==> src/rtl/fd_pkg.sv <==
// Shared types and constants for the round scoring stage.
package fd_pkg;

  typedef enum logic [2:0] {
    IDLE  = 3'd0,
    WAIT  = 3'd1,
    ARMED = 3'd2,
    JUDGE = 3'd3,
    OVER  = 3'd4
  } state_t;

  localparam logic [3:0] RT_INIT        = 4'd12;
  localparam logic [3:0] RT_MIN         = 4'd4;
  localparam logic [1:0] LIVES_INIT     = 2'd3;
  localparam logic [2:0] HITS_PER_LEVEL = 3'd5;

endpackage

==> src/rtl/bcd_counter2.sv <==
// Two-digit BCD incrementer that saturates at 99.
module bcd_counter2 (
  input  logic       clk,
  input  logic       reset,
  input  logic       clear,
  input  logic       inc,
  output logic [7:0] count
);

  always_ff @(posedge clk) begin
    if (reset || clear) begin
      count <= 8'h00;
    end else if (inc && (count != 8'h99)) begin
      if (count[3:0] == 4'd9) begin
        count[3:0] <= 4'd0;
        count[7:4] <= count[7:4] + 4'd1;
      end else begin
        count[3:0] <= count[3:0] + 4'd1;
      end
    end
  end

endmodule

==> src/rtl/round_judge.sv <==
// Judges key presses collected over each timer window and keeps score, lives
// and the window length. hit/miss are single-cycle registered pulses, no handshake.
module round_judge
  import fd_pkg::*;
(
  input  logic       clk,
  input  logic       reset,
  input  logic       gameState,
  input  logic       roundWindow,
  input  logic [3:0] target,
  input  logic [3:0] keys,
  output logic [3:0] roundTime,
  output logic [7:0] score,
  output logic [1:0] lives,
  output logic       hit,
  output logic       miss,
  output logic       gameOver,
  output state_t     state_dbg
);

  state_t      state, state_next;
  logic        win_d;
  logic [3:0]  cap, tgt;
  logic [2:0]  level;
  logic        rise, fall;
  logic        init_regs, arm, accumulate, judge_en, apply;

  assign rise      = roundWindow & ~win_d;
  assign fall      = ~roundWindow & win_d;
  assign state_dbg = state;

  always_ff @(posedge clk) begin
    if (reset) state <= IDLE;
    else       state <= state_next;
  end

  always_comb begin
    state_next = state;
    init_regs  = 1'b0;
    arm        = 1'b0;
    accumulate = 1'b0;
    judge_en   = 1'b0;
    apply      = 1'b0;
    case (state)
      IDLE: if (gameState) state_next = WAIT;
      WAIT: begin
        if (!gameState) state_next = IDLE;
        else if (rise) begin
          state_next = ARMED;
          arm        = 1'b1;
        end
      end
      ARMED: begin
        if (!gameState) state_next = IDLE;
        else if (fall) begin
          state_next = JUDGE;
          judge_en   = 1'b1;
        end else if (roundWindow) accumulate = 1'b1;
      end
      // The verdict registered at the fall is applied here; a rise arriving
      // in this cycle re-arms directly so that window is not lost.
      JUDGE: begin
        if (!gameState) state_next = IDLE;
        else begin
          apply = 1'b1;
          if (miss && (lives == 2'd1)) state_next = OVER;
          else if (rise) begin
            state_next = ARMED;
            arm        = 1'b1;
          end else state_next = WAIT;
        end
      end
      OVER: begin
        if (!gameState) begin
          state_next = IDLE;
          init_regs  = 1'b1;
        end
      end
      default: state_next = IDLE;
    endcase
  end

  always_ff @(posedge clk) begin
    if (reset) begin
      win_d     <= 1'b0;
      cap       <= 4'd0;
      tgt       <= 4'd0;
      level     <= 3'd0;
      lives     <= LIVES_INIT;
      roundTime <= RT_INIT;
      hit       <= 1'b0;
      miss      <= 1'b0;
      gameOver  <= 1'b0;
    end else begin
      win_d <= roundWindow;
      hit   <= judge_en & (cap == tgt);
      miss  <= judge_en & (cap != tgt);
      if (arm) begin
        tgt <= target;
        cap <= keys;
      end else if (accumulate) begin
        cap <= cap | keys;
      end
      if (init_regs) begin
        lives     <= LIVES_INIT;
        roundTime <= RT_INIT;
        level     <= 3'd0;
        gameOver  <= 1'b0;
      end
      if (apply) begin
        if (hit) begin
          if (level == HITS_PER_LEVEL - 3'd1) begin
            level <= 3'd0;
            if (roundTime != RT_MIN) roundTime <= roundTime - 4'd1;
          end else begin
            level <= level + 3'd1;
          end
        end else begin
          level <= 3'd0;
          lives <= lives - 2'd1;
          if (lives == 2'd1) gameOver <= 1'b1;
        end
      end
    end
  end

  bcd_counter2 u_score (
    .clk   (clk),
    .reset (reset),
    .clear (init_regs),
    .inc   (apply & hit),
    .count (score)
  );

endmodule

==> config.mk <==
export PLATFORM = ihp-sg13g2
export DESIGN_NAME = round_judge
export DESIGN_NICKNAME = d
export VERILOG_FILES = /design/src/rtl/fd_pkg.sv /design/src/rtl/bcd_counter2.sv /design/src/rtl/round_judge.sv
export SDC_FILE = /design/constraint.sdc
export NUM_CORES = 1
export LEC_CHECK = 0
export BUFFER_PORTS_ARGS = -buffer_cell sg13g2_buf_4
export CAP_MARGIN = 20
export CORE_AREA = 20 20 110 113
export CTS_CLUSTER_SIZE = 6
export DETAILED_ROUTE_END_ITERATION = 10
export DIE_AREA = 0 0 130 133
export HOLD_SLACK_MARGIN = 0.05
export SKIP_LAST_GASP = 1
export SLEW_MARGIN = 15
export SYNTH_ARGS = -nofsm -noshare
export SYNTH_HDL_FRONTEND = slang
export SYNTH_SLANG_ARGS = --single-unit
==> constraint.sdc <==
create_clock -name clk -period 2.05 [get_ports clk]
set_clock_uncertainty 0.15 [all_clocks]
set_input_delay 0.41 -clock clk [delete_from_list [all_inputs] [get_ports clk]]
set_output_delay 0.41 -clock clk [all_outputs]
set_load 0.01 [all_outputs]
==> run summary, run 1 <==
status: complete, no violations
setup TNS after final layout: 0 ps
DIE WIDTH: 130 um
post_cts resized: 0
H-tree Lvls: 3
post-synthesis xor/xnor area fraction: 0.0407
Final Hold Viols: 0
Seq cells post-synth: 32
Rel. slew slack: 0.898
# nets final: 283
Peak VDD IR: 0.00424 V
first-pass GRT wire length: 9110 um
initial antenna violation count: 0
CTS Sinks: 32
clk buf depth: 2
drt total wl: 5530 um
Die Height: 133 um
routed vias: 1487
RSZ-0062 raised after global routing: no
Synth top area share: 0.488
Core ar.: 7800 um^2
WHS Endpoint: u_score.count[3]$_SDFFE_PP0P_
cell area after layout: 3970 um^2
number of diodes: 0
ratio of cells with drive above 1 in the final layout: 0.160
Worst-path clk slew: 40 ps
Vias per Instance: 5.53
critical path endpoint category: register
Setup Fix Bufs, Post-CTS: 0
P&R area growth vs syn: 23.6%
Slew Limit Fails: 0
DRC viols: 0
dpl ws: 420 ps
PwrDens: 306 nW/um^2
reg-to-reg critical path endpoint: tgt[3]$_SDFFE_PP0P_
Iter 0 DRT Violations: 84
Worst EP required: 1990 ps
# hold bufs at CTS: 0
Hold Path Cell Cnt: 2
main combinational cell family by area after synthesis: simple AND/OR/NAND/NOR gates
Max Cap Viol: 0
Netlist Area Pre-Place: 3210 um^2
Compound-Gate Fraction of Synth Area: 0.125
sequential cell area fraction in the yosys report: 0.488
total power: 1.21 mW
fin crit period: 1520 ps
Avg Cell Area, Syn: 16.1 um^2
Syn Inst Count: 199
vias in the first global route: 1513
Pleak: 260 nW
dpl hpwl: 4340 um
row count: 23
number of distinct library cells after synthesis: 30
First-pass DRT Iterations: 4
Synth warnings: 1
largest net degree at the start of global routing: 9
Finished Layout Cells: 269
top-count cell post-synth: dfrbpq_1
max-fanout violation count: 0
Die ar.: 17300 um^2
r2r worst-path depth: 6
I/O pin cnt: 32
top post-synthesis cells by area: dfrbpq_1, nor2_1, nor2b_1
Setup WS post-layout: 534 ps
Worst EP arrival: 1460 ps
FF-to-FF Start: state_dbg[2]$_SDFFE_PP0P_
number of CTS-inserted buffers: 9
final setup vio count: 0
worst hold path class: reg2reg
CP Class: reg2reg
top cells by count, synth: dfrbpq_1, nor2_1, nor2b_1
mux cell area share after synthesis: 0.0226
Overall Global Routing Usage: 0.0482
dpl cell area: 3840 um^2
root buffer selected by CTS: buf_4
clock latency on the worst-skew pair: 220 ps
Simple-Gate Fraction of Synth Area: 0.275
initial core utilization: 0.412
end-of-flow core utilization: 0.509
Worst Tran Pin Value: 256 ps
tap cells: 0
final antenna-violating net count: 0
Tcrit/Tclk final: 0.739
Fin Hold WS: 169 ps
setup slack, reg-to-reg: 530 ps
I/O Buffers: 31
wire per inst: 20.5 um
Primary FF master, synth: dfrbpq_1
FMAX: 0.660 GHz
routability congestion estimate: 0.495
CP startpoint kind: register
CTS tree: done
largest area contributor in the netlist: dfrbpq_1
CP Max Fanout: 8
GRT overflow: 0
Inst Count DP: 260
hold path startpoint: u_score.count[3]$_SDFFE_PP0P_
## worst max-delay path: stages (launching register included)
cell	delay, ps
dfrbpq_1	210
buf_1	120
nand3b_1	240
nand2b_1	180
or2_1	240
mux2_1	170
nor2b_1	90
## how the worst max path moves through the flow
stage / from / end / slack, ps / cells past startpoint
global route: state_dbg[0]$_SDFFE_PP0P_ / roundTime[2]$_SDFF_PP1_ / 410 / 6
global placement: gameState / tgt[3]$_SDFFE_PP0P_ / 440 / 6
finish: state_dbg[2]$_SDFFE_PP0P_ / tgt[3]$_SDFFE_PP0P_ / 530 / 6
floorplan: gameState / tgt[0]$_SDFFE_PP0P_ / 650 / 6
detailed placement: gameState / tgt[3]$_SDFFE_PP0P_ / 420 / 6
CTS: state_dbg[2]$_SDFFE_PP0P_ / tgt[3]$_SDFFE_PP0P_ / 550 / 6
## cells in the final DEF, fill, tap and decap left out, drive strengths merged, types with 5 or more instances in the layout
master	instances
a21o	5
a21oi	9
a22oi	13
and2	5
buf	46
dfrbpq	32
inv	11
nand2	7
nand2b	7
nand3	5
nand3b	6
nor2	26
nor2b	18
nor3	6
o21ai	11
tiehi	32
xor2	5
## power by group
group          internal (mW)  total, mW  switching, mW
registers              0.841      0.845        0.00350
clock network          0.160      0.302          0.142
logic                 0.0303     0.0658         0.0355
## state kept, by name (all words and copies together), names as in the netlist
name	cells
u_score.count	8
cap	4
roundTime	4
tgt	4
level	3
state_dbg	3
lives	2
gameOver	1
hit	1
miss	1
win_d	1
## layout make-up
| class | instances | area [um^2] |
|---|---|---|
| sequential | 32 | 1570 |
| timing repair buffer | 37 | 494 |
| inverter | 11 | 59.9 |
| fill | 450 | 3830 |
| tie | 32 | 232 |
| clock buffer | 9 | 131 |
| multi-input combinational | 148 | 1490 |
## cells by family after synthesis
| group | count (synthesis) |
|---|---|
| flip-flops | 32 |
| XOR/XNOR | 9 |
| AO/OA/AOI/OAI | 39 |
| other | 1 |
| AND/OR/NAND/NOR | 96 |
| multiplexers | 4 |
| buffers and inverters | 18 |
## layer usage
layer / track usage / part of all wire / up-vias / wire length [um]
Metal5: 0 / 0 / - / 0
Metal4: 0 / 0.019 / 0 / 105
Metal3: 0.0776 / 0.45 / 19 / 2490
Metal1: - / - / 821 / -
Metal2: 0.122 / 0.53 / 647 / 2930
(Power assumes the default switching activity.)
==> run 2: changes to the inputs <==
==> constraint.sdc (replaced) <==
create_clock -name clk -period 1.5 [get_ports clk]
set_clock_uncertainty 0.15 [all_clocks]
set_input_delay 0.3 -clock clk [delete_from_list [all_inputs] [get_ports clk]]
set_output_delay 0.3 -clock clk [all_outputs]
set_load 0.01 [all_outputs]
==> run 2 against run 1 <==
Effect of this change: clock-buffer cell count did not move; cell area rose by 1.5%; maximum frequency rose by 16%; via count rose by 1.5%; routed wire length rose by 0.83%; sequential power rose by 36%; total power rose by 37%; largest cell class unchanged; register-to-register slack got worse by 350 ps; die area did not move; global-route usage rose by 0.11 points; non-clock buffer count rose by 8.
==> run summary, run 2 (synthesis results as in run 1) <==
status: complete, no violations
Inst Count DP: 268 (+3.1%)
fin crit period: 1310 ps (-204 ps)
CP max-delay cell: dfrbpq_1
final antenna-violating net count: 0 (unchanged)
r2r worst-path depth: 5 (-1)
max FFs per register: 8 (unchanged)
most common cell after layout, fill and taps aside: buf_4
wire per inst: 20.1 um (-2.1%)
DIE WIDTH: 130 um (unchanged)
total power: 1.67 mW (+37%)
CTS tree: done
Worst Tran Pin Value: 245 ps (-10.7 ps)
worst hold path class: in2reg
GRT overflow: 0 (unchanged)
routed vias: 1509 (+1.5%)
initial core utilization: 0.412 (unchanged)
Worst path max stage delay: 240 ps (about the same)
Worst EP required: 1460 ps (-530 ps)
Die ar.: 17300 um^2 (unchanged)
Finished Layout Cells: 277 (+3.0%)
CTS Sinks: 32 (unchanged)
First-pass DRT Iterations: 4 (unchanged)
H-tree Lvls: 3 (unchanged)
max-fanout violation count: 0 (unchanged)
Final Hold Viols: 0 (unchanged)
routability congestion estimate: 0.496 (+0.14%)
root buffer selected by CTS: buf_4
CP startpoint kind: register
tap cells: 0 (unchanged)
Iter 0 DRT Violations: 68 (-19%)
I/O Buffers: 31 (unchanged)
first-pass GRT wire length: 9310 um (+2.2%)
worst path cell trace: nand3b_1, nor2_1, or2_1, mux2_1, nor2b_1
Worst EP arrival: 1270 ps (-190 ps)
initial antenna violation count: 0 (unchanged)
Overall Global Routing Usage: 0.0493 (+0.00111)
Setup Fix Bufs, Post-CTS: 0 (unchanged)
Die Height: 133 um (unchanged)
Rel. slew slack: 0.902 (+0.00428)
Setup WS post-layout: 188 ps (-346 ps)
Hold Path Cell Cnt: 2 (unchanged)
dpl ws: 37.8 ps (-382 ps)
setup slack, reg-to-reg: 190 ps (-350 ps)
final setup vio count: 0 (unchanged)
Pleak: 255 nW (-2.1%)
Max Cap Viol: 0 (unchanged)
number of CTS-inserted buffers: 9 (unchanged)
post_cts resized: 0 (unchanged)
FMAX: 0.762 GHz (+16%)
number of diodes: 0 (unchanged)
CP Class: reg2reg
Peak VDD IR: 0.00463 V (+9.2%)
clk buf depth: 2 (unchanged)
Slew Limit Fails: 0 (unchanged)
I/O pin cnt: 32 (unchanged)
Biggest register: u_score.count
Tcrit/Tclk final: 0.875 (+0.135)
P&R area growth vs syn: 25.4%
largest net degree at the start of global routing: 9 (unchanged)
CP Max Fanout: 8 (unchanged)
Worst-path clk slew: 40 ps (about the same)
DRC viols: 0 (unchanged)
ratio of cells with drive above 1 in the final layout: 0.155 (-0.00462)
critical path endpoint category: register
RSZ-0062 raised after global routing: no
Vias per Instance: 5.45 (-1.5%)
vias in the first global route: 1568 (+3.6%)
row count: 23 (unchanged)
Core ar.: 7800 um^2 (unchanged)
highest-count cells in the layout ignoring fill and taps: buf_4, dfrbpq_1, tiehi, nor2_1, nor2b_1
drt total wl: 5570 um (+0.83%)
setup TNS after final layout: 0 ps (unchanged)
PwrDens: 414 nW/um^2 (+35%)
# nets final: 291 (+2.8%)
dpl hpwl: 4400 um (+1.5%)
# hold bufs at CTS: 0 (unchanged)
clock latency on the worst-skew pair: 230 ps (about the same)
Fin Hold WS: 78.7 ps (-90.7 ps)
==> run 2: cell count changes in the layout (fill, tap and decap cells not counted) <==
cell / previous run / this run
buf_1: 6 / 14
==> run 2: per-layer routing <==
layer / wire [um] / up-vias / GRT usage / part of all wire
Metal5: 0 / - / 0 / 0
Metal3: 2500 / 13 / 0.0770 / 0.45
Metal4: 70 / 0 / 0 / 0.013
Metal1: - / 837 / - / -
Metal2: 3000 / 659 / 0.128 / 0.54
==> run 2: final timing paths <==
| path | end | startpoint |
|---|---|---|
| worst max-delay path | tgt[0]$_SDFFE_PP0P_ | lives[0]$_SDFF_PP1_ |
| worst min-delay path | state_dbg[1]$_SDFFE_PP0P_ | reset |
| worst max register to register | tgt[0]$_SDFFE_PP0P_ | lives[0]$_SDFF_PP1_ |
| worst min register to register | u_score.count[0]$_SDFFE_PP0P_ | u_score.count[0]$_SDFFE_PP0P_ |
==> run 2: power breakdown <==
part,total (mW),switching [mW],internal (mW)
Sequential,1.15,0.00511,1.15
Combinational,0.0921,0.0489,0.0432
Clock,0.419,0.200,0.219
==> run 2: final cells by class <==
class                   instances  area (um^2)
tie cells                      32          232
multi-input cells             148         1490
fillers                       457         3780
clock buffers                   9          131
flip-flops and latches         32         1570
repair buffers                 45          552
inverters                      11         59.9
==> run 2: critical path: cells and delay by family, from the launching register on <==
kind,cells,cell delay (ps)
flops,1,240
mux,1,200
simple gates,4,600
==> run 2: through the flow <==
stage	util	instance area [um^2]
2_1_floorplan	-	3440
3_3_place_gp	0.499	3900
3_5_place_dp	0.499	3900
4_1_cts	0.516	4030
5_1_grt	0.516	4030
6_report	0.516	4030
